File: src/rtl/intr_gen.sv
// -----------------------------------------------------------------------------
// intr_gen
//
// Interrupt generation stage behind the test register bank. Per-source events
// are captured into a raw status vector, which is then qualified by the mask
// and the non-maskable override. The result drives one interrupt line to the
// host. That line is either level-triggered or a fixed-width pulse.
//
// Configuration macro:
//   INTR_GEN_EVT_EDGE_EN  defined   -> raw bits are set on the rising edge of
//                                      i_intr_evt (a held event sets once)
//                         undefined -> raw bits are set while i_intr_evt is
//                                      high (a held event overrides W1C)
//
// Ports:
//   i_clk            clock, all logic on the rising edge
//   i_rst            synchronous active-high reset
//   i_intr_evt       per-source event request from functional logic
//   i_intr_msk       per-source mask (1 = masked)
//   i_intr_type      0 = level-triggered, 1 = pulse-triggered
//   i_intr_width     pulse width in cycles (0 behaves as 1)
//   i_w1c_vld        write strobe to RAW_INTR_STAT
//   i_w1c_data       write data, 1 clears the raw bit
//   i_init_clr       one-cycle initialisation clear (bits selected by INIT_CLR)
//   o_raw_intr_stat  registered raw status
//   o_intr_stat      masked status: raw & (~msk | NON_MASKABLE), combinational
//   o_intr           registered interrupt line to the host
// -----------------------------------------------------------------------------
module intr_gen #(
  parameter int                  INTR_NUM            = 2,
  parameter int                  INTR_PULSE_WIDTH_BW = 8,
  parameter logic [INTR_NUM-1:0] NON_MASKABLE        = 'b01,
  parameter logic [INTR_NUM-1:0] INIT_CLR            = 'b01
) (
  input  logic                           i_clk,
  input  logic                           i_rst,
  input  logic [INTR_NUM-1:0]            i_intr_evt,
  input  logic [INTR_NUM-1:0]            i_intr_msk,
  input  logic                           i_intr_type,
  input  logic [INTR_PULSE_WIDTH_BW-1:0] i_intr_width,
  input  logic                           i_w1c_vld,
  input  logic [INTR_NUM-1:0]            i_w1c_data,
  input  logic                           i_init_clr,
  output logic [INTR_NUM-1:0]            o_raw_intr_stat,
  output logic [INTR_NUM-1:0]            o_intr_stat,
  output logic                           o_intr
);

  typedef enum logic [1:0] {
    ST_IDLE  = 2'd0,
    ST_PULSE = 2'd1,
    ST_GAP   = 2'd2
  } state_e;

  logic [INTR_NUM-1:0]            raw_q, raw_d;
  logic [INTR_NUM-1:0]            stat_q, stat_d;
  logic [INTR_NUM-1:0]            evt_qual;
  logic [INTR_NUM-1:0]            new_bits;
  logic [INTR_PULSE_WIDTH_BW-1:0] cnt_q, cnt_d;
  logic [INTR_PULSE_WIDTH_BW-1:0] cnt_load;
  logic                           pend_q, pend_d;
  logic                           intr_q, intr_d;
  state_e                         state_q, state_d;

  // ---------------------------------------------------------------------------
  // Event qualifier
  // ---------------------------------------------------------------------------
`ifdef INTR_GEN_EVT_EDGE_EN
  logic [INTR_NUM-1:0] evt_q;

  always_ff @(posedge i_clk) begin
    if (i_rst) evt_q <= '0;
    else       evt_q <= i_intr_evt;
  end

  assign evt_qual = i_intr_evt & ~evt_q;
`else
  assign evt_qual = i_intr_evt;
`endif

  // ---------------------------------------------------------------------------
  // Raw status: a set has priority over W1C, and W1C has priority over init
  // clear. Each bit resolves independently.
  // ---------------------------------------------------------------------------
  always_comb begin
    // NOTE: every always_comb output gets a default first, so no path can
    // leave it unassigned and infer a latch.
    raw_d = raw_q;
    for (int b = 0; b < INTR_NUM; b++) begin
      if (evt_qual[b])                    raw_d[b] = 1'b1;
      else if (i_w1c_vld && i_w1c_data[b]) raw_d[b] = 1'b0;
      else if (i_init_clr && INIT_CLR[b])  raw_d[b] = 1'b0;
    end
  end

  assign o_intr_stat = raw_q & (~i_intr_msk | NON_MASKABLE);
  assign stat_d      = o_intr_stat;

  // A bit is "new" in the first cycle it appears in the masked status. This
  // covers a fresh event and also unmasking an already-set raw bit.
  assign new_bits = o_intr_stat & ~stat_q;

  // A width of 0 behaves as 1. The counter holds the number of high cycles
  // remaining after the current one.
  assign cnt_load = (i_intr_width == '0) ? '0
                                         : i_intr_width - INTR_PULSE_WIDTH_BW'(1);

  // ---------------------------------------------------------------------------
  // Output FSM: next state and outputs
  // ---------------------------------------------------------------------------
  always_comb begin
    state_d = state_q;
    cnt_d   = cnt_q;
    pend_d  = pend_q;
    intr_d  = 1'b0;

    if (!i_intr_type) begin
      // Level mode. This also aborts any pulse in flight when the mode
      // switches, so the line takes the level value on the next cycle.
      state_d = ST_IDLE;
      pend_d  = 1'b0;
      intr_d  = |o_intr_stat;
    end else begin
      unique case (state_q)
        ST_IDLE: begin
          if (|new_bits) begin
            cnt_d   = cnt_load;
            intr_d  = 1'b1;
            state_d = ST_PULSE;
          end
        end
        ST_PULSE: begin
          // A source that arrives mid-pulse is remembered and served after
          // the mandatory one-cycle gap.
          if (|new_bits) pend_d = 1'b1;
          if (cnt_q == '0) begin
            state_d = ST_GAP;
          end else begin
            cnt_d  = cnt_q - INTR_PULSE_WIDTH_BW'(1);
            intr_d = 1'b1;
          end
        end
        ST_GAP: begin
          if (pend_q || (|new_bits)) begin
            pend_d  = 1'b0;
            cnt_d   = cnt_load;
            intr_d  = 1'b1;
            state_d = ST_PULSE;
          end else begin
            state_d = ST_IDLE;
          end
        end
        default: begin
          state_d = ST_IDLE;
          pend_d  = 1'b0;
        end
      endcase
    end
  end

  // ---------------------------------------------------------------------------
  // State registers
  // ---------------------------------------------------------------------------
  always_ff @(posedge i_clk) begin
    // NOTE: sequential state uses non-blocking assignments. Every flop then
    // samples its pre-edge value, whatever the statement order.
    if (i_rst) begin
      raw_q   <= '0;
      stat_q  <= '0;
      cnt_q   <= '0;
      pend_q  <= 1'b0;
      intr_q  <= 1'b0;
      state_q <= ST_IDLE;
    end else begin
      raw_q   <= raw_d;
      stat_q  <= stat_d;
      cnt_q   <= cnt_d;
      pend_q  <= pend_d;
      intr_q  <= intr_d;
      state_q <= state_d;
    end
  end

  assign o_raw_intr_stat = raw_q;
  assign o_intr          = intr_q;

endmodule
File: config.mk
export PLATFORM = ihp-sg13g2
export DESIGN_NAME = intr_gen
export DESIGN_NICKNAME = d
export VERILOG_FILES = /design/src/rtl/intr_gen.sv
export SDC_FILE = /design/constraint.sdc
export NUM_CORES = 1
export LEC_CHECK = 0
export BUFFER_PORTS_ARGS = -buffer_cell sg13g2_buf_2
export CAP_MARGIN = 20
export CORE_AREA = 22 22 85 88
export CTS_CLUSTER_SIZE = 7
export DETAILED_ROUTE_END_ITERATION = 8
export DIE_AREA = 0 0 107 110
export MAX_ROUTING_LAYER = Metal4
export PLACE_DENSITY = 0.7
export SYNTH_ARGS = -nofsm -noshare
export SYNTH_HDL_FRONTEND = slang
export SYNTH_SLANG_ARGS = --single-unit
File: constraint.sdc
create_clock -name i_clk -period 1.7 [get_ports i_clk]
set_input_delay 0.34 -clock i_clk [delete_from_list [all_inputs] [get_ports i_clk]]
set_output_delay 0.34 -clock i_clk [all_outputs]
set_load 0.01 [all_outputs]
File: ihp-sg13g2_excerpts/config.mk
# From ihp-sg13g2/config.mk (excerpt)
# The design's config.mk overrides what is set with ?=.
export DONT_USE_CELLS += \
sg13g2_lgcp_1 \
sg13g2_sighold \
sg13g2_slgcp_1 \
sg13g2_dfrbp_2
export IO_PLACER_V ?= Metal2
export IO_PLACER_H ?= Metal3
export MIN_ROUTING_LAYER    ?= Metal2
export MAX_ROUTING_LAYER    ?= Metal5
File: ihp-sg13g2_excerpts/tech.lef
# From ihp-sg13g2/lef/sg13g2_tech.lef (excerpt)
LAYER Metal2
  TYPE ROUTING ;
  DIRECTION VERTICAL ;
  PITCH 0.48 ;
  WIDTH 0.20 ;
END Metal2
LAYER Metal3
  TYPE ROUTING ;
  DIRECTION HORIZONTAL ;
  PITCH 0.42 ;
  WIDTH 0.20 ;
END Metal3
LAYER Metal4
  TYPE ROUTING ;
  DIRECTION VERTICAL ;
  PITCH 0.48 ;
  WIDTH 0.20 ;
END Metal4
LAYER Metal5
  TYPE ROUTING ;
  DIRECTION HORIZONTAL ;
  PITCH 0.42 ;
  WIDTH 0.20 ;
END Metal5
# From ihp-sg13g2/lef/sg13g2_stdcell.lef (excerpt)
SITE CoreSite
  CLASS CORE ;
  SIZE 0.48 BY 3.78 ;
END CoreSite
File: ihp-sg13g2_excerpts/setRC.tcl
# From ihp-sg13g2/setRC.tcl (excerpt)
# kohm/um and pF/um, for estimates until the routed wires are extracted.
set_layer_rc -layer Metal2 -resistance 2.53519E-03 -capacitance 1.69121E-04
set_layer_rc -layer Metal3 -resistance 1.54329E-03 -capacitance 1.82832E-04
set_layer_rc -layer Metal4 -resistance 6.31424E-04 -capacitance 1.66454E-04
set_layer_rc -layer Metal5 -resistance 6.84051E-04 -capacitance 8.57431E-05
set_wire_rc -signal -resistance 2.07259E-03 -capacitance 1.73072E-04
set_wire_rc -clock -resistance 2.48603E-03 -capacitance 1.44812E-04
File: ihp-sg13g2_excerpts/cells.lib
/* Excerpt of the cell library that the flow read, with its values unchanged. Cells: for some kinds
   of gate, the type with the most instances after synthesis (run 1). Some cells of the worst setup
   path after synthesis (run 1) are included. Some of that path's arcs have their delay table, in
   full. Where several tables fit an arc's edges, the slowest sets its delay; tables that set no
   delay on this path are left out. Other cells, attributes and tables are omitted. */
/* ihp-sg13g2/lib/sg13g2_stdcell_typ_1p20V_25C.lib */
library (sg13g2_stdcell_typ_1p20V_25C) {
  delay_model : table_lookup;
  capacitive_load_unit (1,pf);
  leakage_power_unit : "1pW";
  time_unit : "1ns";
  voltage_unit : "1V";
  input_threshold_pct_fall : 50;
  input_threshold_pct_rise : 50;
  nom_temperature : 25;
  nom_voltage : 1.2;
  output_threshold_pct_fall : 50;
  output_threshold_pct_rise : 50;
  slew_lower_threshold_pct_fall : 20;
  slew_lower_threshold_pct_rise : 20;
  slew_upper_threshold_pct_fall : 80;
  slew_upper_threshold_pct_rise : 80;
  operating_conditions (sg13g2_stdcell_typ_1p20V_25C) {
    process : 1;
    temperature : 25;
    voltage : 1.2;
  }
  lu_table_template (TIMING_DELAY_7x7ds1) {
    variable_1 : input_net_transition;
    variable_2 : total_output_net_capacitance;
  }
  cell (sg13g2_a221oi_1) {
    area : 14.5152;
    pin (Y) {
      direction : "output";
      function : "!((A1*A2)+(B1*B2)+C1)";
      timing () {
        related_pin : "B2";
        timing_sense : negative_unate;
        timing_type : combinational;
        when : "(A1 * !A2 * B1 * !C1)";
        cell_fall (TIMING_DELAY_7x7ds1) {
          index_1 ("0.0186, 0.0966, 0.174, 0.3294, 0.6408, 1.263, 2.5074");
          index_2 ("0.001, 0.0234, 0.039, 0.0648, 0.108, 0.18, 0.3");
          values ( \
            "0.0498867, 0.144557, 0.208951, 0.315094, 0.492748, 0.787983, 1.27972", \
            "0.0800068, 0.18212, 0.247017, 0.353326, 0.530963, 0.826473, 1.31815", \
            "0.100425, 0.214726, 0.282057, 0.389489, 0.567224, 0.862767, 1.35506", \
            "0.129374, 0.268733, 0.343758, 0.457696, 0.638548, 0.934714, 1.42675", \
            "0.1694, 0.353987, 0.444873, 0.575019, 0.771857, 1.07811, 1.5724", \
            "0.220905, 0.479876, 0.597688, 0.762222, 0.994104, 1.3355, 1.85523", \
            "0.286116, 0.650508, 0.818112, 1.03769, 1.33628, 1.75066, 2.34459" \
          );
        }
      }
    }
    pin (A1) {
      direction : "input";
      capacitance : 0.00296655;
    }
    pin (A2) {
      direction : "input";
      capacitance : 0.00300247;
    }
    pin (B1) {
      direction : "input";
      capacitance : 0.00292453;
    }
    pin (B2) {
      direction : "input";
      capacitance : 0.00302059;
    }
    pin (C1) {
      direction : "input";
      capacitance : 0.0028559;
    }
  }
  cell (sg13g2_buf_8) {
    area : 23.5872;
    pin (X) {
      direction : "output";
      function : "A";
      timing () {
        related_pin : "A";
        timing_sense : positive_unate;
        timing_type : combinational;
        cell_rise (TIMING_DELAY_7x7ds1) {
          index_1 ("0.0186, 0.0966, 0.174, 0.3294, 0.6408, 1.263, 2.5074");
          index_2 ("0.001, 0.1872, 0.312, 0.5184, 0.864, 1.44, 2.4");
          values ( \
            "0.0558704, 0.128711, 0.172578, 0.244419, 0.365035, 0.565099, 0.898737", \
            "0.0936785, 0.167695, 0.211413, 0.283443, 0.403843, 0.604508, 0.938082", \
            "0.118276, 0.194256, 0.23788, 0.309986, 0.430223, 0.630608, 0.964049", \
            "0.153844, 0.234287, 0.277558, 0.348997, 0.468887, 0.668695, 1.00243", \
            "0.202884, 0.292883, 0.335451, 0.406911, 0.526009, 0.725633, 1.05896", \
            "0.269509, 0.377137, 0.419155, 0.489546, 0.608051, 0.806617, 1.13888", \
            "0.359444, 0.487487, 0.536873, 0.606497, 0.725066, 0.923544, 1.25452" \
          );
        }
      }
    }
    pin (A) {
      direction : "input";
      capacitance : 0.00856578;
    }
  }
  cell (sg13g2_dfrbpq_1) {
    area : 48.9888;
    cell_leakage_power : 510.516;
    pin (Q) {
      direction : "output";
      function : "IQ";
    }
    pin (CLK) {
      direction : "input";
      capacitance : 0.00276968;
    }
    pin (D) {
      direction : "input";
      capacitance : 0.00141962;
    }
    pin (RESET_B) {
      direction : "input";
      capacitance : 0.00508666;
    }
    ff (IQ,IQN) {
      clear : "RESET_B'";
      clocked_on : "CLK";
      next_state : "D";
    }
  }
  cell (sg13g2_nor2_1) {
    area : 7.2576;
    cell_leakage_power : 82.9235;
    pin (Y) {
      direction : "output";
      function : "!(A+B)";
    }
    pin (A) {
      direction : "input";
      capacitance : 0.00304068;
    }
    pin (B) {
      direction : "input";
      capacitance : 0.00291906;
    }
  }
  cell (sg13g2_o21ai_1) {
    area : 9.072;
    cell_leakage_power : 126.64;
    pin (Y) {
      direction : "output";
      function : "!((A1+A2)*B1)";
      timing () {
        related_pin : "A1";
        timing_sense : negative_unate;
        timing_type : combinational;
        cell_rise (TIMING_DELAY_7x7ds1) {
          index_1 ("0.0186, 0.0966, 0.174, 0.3294, 0.6408, 1.263, 2.5074");
          index_2 ("0.001, 0.0234, 0.039, 0.0648, 0.108, 0.18, 0.3");
          values ( \
            "0.0668415, 0.223627, 0.330984, 0.508018, 0.804765, 1.29807, 2.12143", \
            "0.0953483, 0.256032, 0.363672, 0.540956, 0.837477, 1.33134, 2.15476", \
            "0.113884, 0.283765, 0.391799, 0.569293, 0.86581, 1.36012, 2.18272", \
            "0.14018, 0.334521, 0.447091, 0.626565, 0.923634, 1.41808, 2.24234", \
            "0.177062, 0.419033, 0.545726, 0.737104, 1.04045, 1.5361, 2.35958", \
            "0.230108, 0.545586, 0.69841, 0.92049, 1.25197, 1.76604, 2.59242", \
            "0.311662, 0.729801, 0.929623, 1.20332, 1.59581, 2.17108, 3.04503" \
          );
        }
      }
    }
    pin (A1) {
      direction : "input";
      capacitance : 0.00337155;
    }
    pin (A2) {
      direction : "input";
      capacitance : 0.0033406;
    }
    pin (B1) {
      direction : "input";
      capacitance : 0.00320963;
    }
  }
}
# Use of the excerpt's cells after synthesis (run 1)
synth_cells_by_type:
  columns: ["lib_cell", "count", "total_area_um2"]
  rows:
  - ["dfrbpq_1", 16, 783.8]
  - ["o21ai_1", 11, 99.8]
  - ["nor2_1", 11, 79.8]
  - ["a221oi_1", 3, 43.5]
  - ["buf_8", 1, 23.6]
  - ["types not in the excerpt (25)", 88, 876.4]
  - ["total", 130, 1906.9]

# Cell delays on the worst setup path before layout (run 1)
# OpenSTA, ideal clock, no wires.
synth_path_start:
  kind: "in2reg"
  input_arrival_ns: 0.3400
synth_arcs:
  columns: ["lib_cell", "arc", "edges", "input_transition_ns", "load_pF", "cell_delay_ns"]
  rows:
  - ["nand2b_2", "A_N->Y", "fall->fall", 0.0000, 0.0169, 0.1111]
  - ["inv_4", "A->Y", "fall->rise", 0.0719, 0.0159, 0.0405]
  - ["a221oi_1", "B2->Y", "rise->fall", 0.0331, 0.0058, 0.0759]
  - ["o21ai_1", "A1->Y", "fall->rise", 0.0865, 0.0039, 0.1121]
  - ["buf_4", "A->X", "rise->rise", 0.0796, 0.0312, 0.1284]
  - ["buf_8", "A->X", "rise->rise", 0.0498, 0.0300, 0.0824]
  - ["nand3b_1", "B->Y", "rise->fall", 0.0297, 0.0030, 0.0723]
  - ["a21oi_1", "A1->Y", "fall->rise", 0.0560, 0.0014, 0.0617]
synth_path_end:
  arrival_ns: 1.0245
  required_time_ns: 1.5737
  path_slack_ns: 0.5492

==> results of run 1 <==
[final cells by class]
class	count	area share
inverter	10	0.0268
tie	16	0.0519
multi-input combinational	98	0.445
sequential	16	0.351
timing repair buffer	27	0.106
clock buffer	5	0.0203
[cell usage in the layout, fill, tap and decap left out, types with 4 or more instances in the layout]
cell	Yosys	final
inv_1	9	9
tiehi	1	16
nand2b_1	7	7
o21ai_1	11	11
nand2_1	10	10
nor2b_1	4	4
or3_1	5	5
a21oi_1	10	10
a21o_1	7	7
nor4_1	5	5
nor2_1	11	11
buf_1	2	5
buf_2	1	27
dfrbpq_1	16	16
nor3_1	6	6
[critical path: cells and delay by family]
family                 cells  cell delay (ns)
AO/OA/AOI/OAI              3             0.46
buffers and inverters      3             0.27
AND/OR/NAND/NOR            2             0.20
[cell usage after synthesis, types with 3 or more instances]
master	count	area share
a21o_1	7	0.047
nand2b_1	7	0.033
nor4_1	5	0.029
nor2_1	11	0.042
or3_1	5	0.033
nand3_1	3	0.014
nand2_1	10	0.038
a221oi_1	3	0.023
nor3_1	6	0.029
dfrbpq_1	16	0.41
a21oi_1	10	0.048
nor2b_1	4	0.019
inv_1	9	0.026
o21ai_1	11	0.052
[layer usage]
layer,GRT usage,vias up,share of wire
Metal2,0.116,405,0.55
Metal5,-,-,0
Metal4,0,0,0.016
Metal1,-,534,-
Metal3,0.0697,10,0.43
[state kept, by name (all words and copies together), names as in the netlist]
| signal | cells |
|---|---|
| cnt_q | 8 |
| o_raw_intr_stat | 2 |
| stat_q | 2 |
| state_q | 2 |
| o_intr | 1 |
| pend_q | 1 |
[through the flow]
stage	power (mW)	hold WS, ns	util
floorplan	0.647	0.251	-
detailed placement	0.687	0.283	0.542
finish	0.816	0.296	0.553
CTS	0.820	0.296	0.553
global route	0.855	0.300	0.553
global placement	0.684	0.285	0.542
[worst min path at each step]
stage	start	endpoint	slack [ns]	depth (start not counted)
after floorplan	cnt_q[7]	state_q[1]	0.25	1
after global placement	cnt_q[7]	state_q[1]	0.28	1
after detailed placement	cnt_q[7]	state_q[1]	0.28	1
after CTS	cnt_q[7]	state_q[1]	0.30	1
after global routing	i_rst	cnt_q[1]	0.30	2
final	cnt_q[7]	state_q[1]	0.30	1
[cells by family (layout without fill, tap and decap cells)]
| kind of cell | after synthesis | count (layout) |
|---|---|---|
| AO/OA/AOI/OAI | 31 | 31 |
| XOR/XNOR | 2 | 2 |
| buffers and inverters | 15 | 42 |
| flip-flops | 16 | 16 |
| multiplexers | 1 | 1 |
| other | 1 | 16 |
| AND/OR/NAND/NOR | 64 | 64 |
[power by group through the flow]
stage,Combinational [mW],Clock (mW),Sequential [mW]
finish,0.130,0.134,0.552
detailed placement,0.128,0,0.559
floorplan,0.0911,0,0.556
global placement,0.126,0,0.558
CTS,0.129,0.140,0.552
global route,0.146,0.156,0.553
==> qor.csv, run 1 <==
stage,metric,value,unit
sta,slew_viol_final,0,
die,dieArea,11800,sq um
finish,fin_area,2240,sq um
power,leakagePower,119,nW
yosys,ys.flop_type,dfrbpq_1,
cts,ctsResizeCount,0,
finish,final_cells,172,
die,tap_cells,0,
sta,finalSetupViolCount,0,
cts,clock-sinks,16,
grt,grt_pass1_wl,5.78,mm
cts,cts_tree,done,
detailed_routing,drc,0,
cts,htree_num_levels,2,
worst_setup_path,cp-start-kind,input pin,
detailed_routing,drt-wirelength-per-cell,20.2,um
worst_setup_path,r2r_end,cnt_q[1],
cts,ctsRootBufferMaster,buf_2,
yosys,ys_seq_area_frac,0.411,
finish,drive_gt1_frac,0.180,
worst_setup_path,reg2reg_slack,0.51,ns
detailed_routing,postRouteAntennaNets,0,
power,ir_worst_vdd,0.00134,V
finish,multiInputGateArea,994,sq um
outcome,status,"finished, final reports clean",
detailed_routing,detail_route.iter0.violations,99,
sta,fmaxAchievable,821,MHz
worst_setup_path,worstPathMaxFanout,5,
cts,hold_buffers,0,
yosys,yosys.area_share.simple,0.327,
worst_setup_path,endpoint,cnt_q[5],
power,clkPwrFrac,0.164,
worst_setup_path,worstRegToRegCells,6,
finish,fillers,242,
power,power.density,365,nW/um^2
die,die_y,110,um
placed_design,dpl.hpwl,2.81,mm
placed_design,gp_congestion,0.633,
power,p_int,0.655,mW
yosys,synth_xor_area_frac,0.0152,
power,p_sw,0.160,mW
yosys,yosysUniqueCellTypes,30,
grt,antenna_found_initial,0,
grt,grt_max_degree,9,
sta,setup_slack,0.482,ns
worst_setup_path,crit_path_end_kind,flip-flop,
worst_setup_path,crit_top_cell,a221oi_1,
yosys,synth_seq_cells,16,
finish,fin_nets,193,
yosys,avgSynthCellArea,14.7,sq um
sta,min_period,1.22,ns
power,swShare,0.197,
yosys,synth_compound_area_frac,0.169,
cts,post-cts-setup-buffer-count,0,
yosys,syn_inst,130,
sta,slew_headroom,0.887,
worst_setup_path,critPathKind,input pin to flip-flop,
worst_setup_path,crit_start,i_intr_msk[1],
worst_hold_path,hp-class,flip-flop to flip-flop,
detailed_routing,wl_metal4,56,um
sta,tightest_slew,0.283,ns
placed_design,place_area,2190,sq um
detailed_routing,vias,949,
sta,finalHoldViolations,0,
grt,grt_usage,0.0626,
yosys,yosys_warnings,1,
detailed_routing,finalWirelength,3.47,mm
detailed_routing,wl_metal2,1.91,mm
yosys,synthMuxAreaShare,0.00951,
cts,numCtsBuffers,5,
die,start_util,0.472,
placed_design,dp_cells,167,
grt,grt_overflow,0,
placed_design,pre_cts_ws,0.308,ns
worst_setup_path,critPathMaxStageDelay,0.24,ns
finish,regArea,784,sq um
die,rows,17,
detailed_routing,firstDrtPassIters,4,
yosys,synth_area,1910,sq um
yosys,synth_comb_area_leader,simple AND/OR/NAND/NOR gates,
placed_design,portBuffers,22,
power,pwr-share-comb,0.159,
die,die_w,107,um
sta,fin_skew,0.00252,ns
worst_setup_path,rr_startpoint,cnt_q[2],
cts,clockBufferDepth,2,
die,core_area,4040,sq um
cts,worstSkewPairLatency,0.18,ns
worst_setup_path,slowest_stage,o21ai_1,
detailed_routing,viasPerCell,5.52,
cts,clk_pin_slew,0.05,ns
worst_setup_path,path_cells,"buf_2, nand2b_2, inv_4, a221oi_1, o21ai_1, buf_1, nand2_1, a221oi_1",
worst_setup_path,crit_required,1.74,ns
sta,period_share,0.716,
worst_setup_path,critPathArrivalTime,1.26,ns
die,num_io_pins,24,
sta,rsz0062_at_grt,no,
sta,fin_tns_setup,0,ns
power,pwr-share-seq,0.677,
grt,grt_pass1_vias,997,
detailed_routing,metal3_length,1.50,mm
finish,areaGrowthSynthToFinish,17.2,%
finish,antenna_cells,0,
job,drv.max_cap_violation_count,0,
sta,fanout_violations,0,
Power figures use the tool's default switching activity.
==> inputs of run 2 (changes only) <==
- ABC_AREA: unset -> 1
- PLACE_DENSITY: 0.7 -> 0.73
- clock period: 1.7 -> 1 ns (I/O delays scaled with it)
==> run 2 against run 1 <==
Net effect: the run now ends with setup timing unresolved; non-clock buffer count rose by 37; clock skew rose by 0.0078 ns; global-route usage grew 0.45 points; first-iteration DRC count decreased by 56%; setup slack lost 0.65 ns; count of clock-buffer cells in the layout up 2; critical path depth is 3 higher; worst hold slack got worse by 0.13 ns; sequential share of layout area down 6.1 points; utilization is 12 points higher; clock power rose by 98%; via count increased by 22%; critical endpoint is now cnt_q[2].
==> qor.csv, run 2 <==
stage,metric,value,unit,change
outcome,status,"finished, violations left",,
outcome,violations,setup timing,,
cts,clockBufferDepth,2,,unchanged
sta,fin_skew,0.0103,ns,+0.00776 ns
grt,grt_usage,0.0671,,+0.00448
job,drv.max_cap_violation_count,0,,unchanged
detailed_routing,viasPerCell,4.82,,-13%
placed_design,dpl.hpwl,3.05,mm,+8.3%
grt,antenna_found_initial,0,,unchanged
finish,final_core_util,0.674,,+0.120
finish,areaGrowthSynthToFinish,41.6,%,
power,clkPwrFrac,0.169,,+0.005
die,tap_cells,0,,unchanged
yosys,synth_area,1920,sq um,+0.76%
power,power,1.57,mW,+92%
sta,slew_viol_final,0,,unchanged
die,num_io_pins,24,,unchanged
finish,registers.top_by_ff_count,cnt_q,,
yosys,yosysUniqueCellTypes,24,,-20%
yosys,synth_area_leaders,"dfrbpq_1, nand2_1, nor2b_1",,
yosys,syn_inst,155,,+19%
yosys,synth_top_area_frac,0.408,,-0.00311
detailed_routing,finalWirelength,3.97,mm,+14%
detailed_routing,postRouteAntennaNets,0,,unchanged
sta,finalSetupViolCount,11,,+11
finish,fin_area,2720,sq um,+22%
cts,hold_buffers,0,,unchanged
detailed_routing,detail_route.iter0.violations,44,,-56%
finish,drive_gt1_frac,0.271,,+0.0906
power,p_sw,0.352,mW,+120%
grt,grt_max_degree,9,,unchanged
worst_setup_path,critPathArrivalTime,1.24,ns,-0.02 ns
placed_design,portBuffers,22,,unchanged
power,pwr-share-comb,0.236,,+0.077
worst_setup_path,critPathKind,flip-flop to flip-flop,,
power,leakagePower,97.2,nW,-19%
die,die_y,110,um,unchanged
grt,grt_pass1_vias,1164,,+17%
cts,numCtsBuffers,5,,unchanged
sta,finalHoldViolations,0,,unchanged
sta,slew_headroom,0.905,,+0.0175
yosys,yosysTopAreaCell,dfrbpq_1,,
die,die_w,107,um,unchanged
yosys,avgSynthCellArea,12.4,sq um,-15%
worst_hold_path,hp-class,input pin to flip-flop,,
finish,layout.cells.most_common,buf_1,,
worst_setup_path,worstPathMaxFanout,4,,-1
power,ir_worst_vdd,0.00427,V,+220%
die,core_area,4040,sq um,unchanged
yosys,synth_seq_cells,16,,unchanged
cts,clock-sinks,16,,unchanged
finish,layout_common_cells,"buf_1, buf_2, nand2_1, inv_1, nand2_2",,
cts,htree_num_levels,2,,unchanged
die,rows,17,,unchanged
worst_setup_path,crit_required,1.07,ns,-0.67 ns
yosys,synth_common_cells,"nand2_1, inv_1, dfrbpq_1",,
sta,period_share,1.16,,
cts,ctsRootBufferMaster,buf_2,,
finish,fin_nets,259,,+34%
cts,cts_tree,done,,
yosys,ys_seq_area_frac,0.408,,-0.00311
sta,fmaxAchievable,859,MHz,
grt,grt_pass1_wl,6.22,mm,+7.6%
sta,min_period,1.16,ns,
sta,tightest_slew,0.239,ns,-0.0438 ns
detailed_routing,drc,0,,unchanged
sta,fanout_violations,0,,unchanged
die,start_util,0.476,,+0.00359
placed_design,gp_congestion,0.617,,-2.6%
power,swShare,0.225,,+0.0281
detailed_routing,firstDrtPassIters,4,,unchanged
placed_design,place_area,2470,sq um,+13%
finish,antenna_cells,0,,unchanged
power,pwr-share-seq,0.595,,-0.082
detailed_routing,vias,1156,,+22%
yosys,yosys.cell_count.top_type,nand2_1,,
worst_setup_path,crit_path_end_kind,flip-flop,,
cts,clk_pin_slew,0.06,ns,about the same
power,power.density,576,nW/um^2,+58%
finish,largest_reg_flops,8,,unchanged
power,p_int,1.22,mW,+86%
sta,whs,0.168,ns,-0.128 ns
grt,grt_overflow,0,,unchanged
sta,setup_slack,-0.164,ns,-0.646 ns
detailed_routing,drt-wirelength-per-cell,16.5,um,-18%
die,dieArea,11800,sq um,unchanged
yosys,ys.flop_type,dfrbpq_1,,
cts,worstSkewPairLatency,0.19,ns,about the same
yosys,yosys_warnings,1,,unchanged
sta,rsz0062_at_grt,yes,,
worst_setup_path,cp-start-kind,flip-flop,,
## run 2: worst paths after layout
| path | start | end | slack [ns] | depth (start not counted) |
|---|---|---|---|---|
| worst max-delay path | cnt_q[1] | cnt_q[2] | -0.16 | 11 |
| worst min-delay path | i_rst | o_raw_intr_stat[1] | 0.17 | 2 |
| worst max register to register | cnt_q[1] | cnt_q[2] | -0.16 | 11 |
| worst min register to register | pend_q | pend_q | 0.31 | 2 |
## run 2: layout make-up
class	count	area (sq um)
multi-input combinational	113	1080
clock buffer	7	59.9
tie	16	116
fill	214	1320
inverter	24	134
timing repair buffer	64	543
sequential	16	787
## run 2: through the flow
stage | setup WS (ns) | setup TNS, ns | std cells
finish | -0.164 | -1.43 | 240
global route | -0.268 | -2.51 | 240
CTS | -0.120 | -1.05 | 234
detailed placement | -0.251 | -1.77 | 223
global placement | -0.157 | -1.22 | 223
floorplan | -0.139 | -1.13 | 170
## run 2: power groups by stage
| stage | clock network [mW] | registers [mW] | logic, mW |
|---|---|---|---|
| final | 0.265 | 0.933 | 0.370 |
| after global routing | 0.297 | 0.935 | 0.412 |
| after CTS | 0.273 | 0.934 | 0.328 |
| after detailed placement | 0 | 0.946 | 0.312 |
| after global placement | 0 | 0.944 | 0.304 |
| after floorplan | 0 | 0.946 | 0.187 |
## run 2: metal layers
| layer | global-route usage | wire [um] |
|---|---|---|
| Metal5 | - | 0 |
| Metal4 | 0 | 173 |
| Metal3 | 0.0720 | 1420 |
| Metal2 | 0.128 | 2370 |
## run 2: repair_timing
action / CTS / global route
setup buffers: 4 / 10
resized for setup: 4 / 21
pin swaps: 2 / 2
endpoints found under the setup margin: 9 / 11
## run 2: worst max-delay path, stage by stage, from the launching register on
cell and delay [ns]:
dfrbpq_2 0.19, nor2_2 0.06, nand3_1 0.13, nor3_2 0.12, nand3_1 0.14, nand2_2 0.08, nand2_2 0.06, nand2_2 0.05
buf_2 0.09, nand2_1 0.06, nand2_1 0.04, nor2b_1 0.03
## run 2: cells by family after synthesis
logic type      count (synthesis)  synth area share
flops                          16             0.408
xor+xnor                        6            0.0453
buf+inv                        25            0.0727
simple gates                   91             0.390
compound gates                 16            0.0803
other cells                     1           0.00378
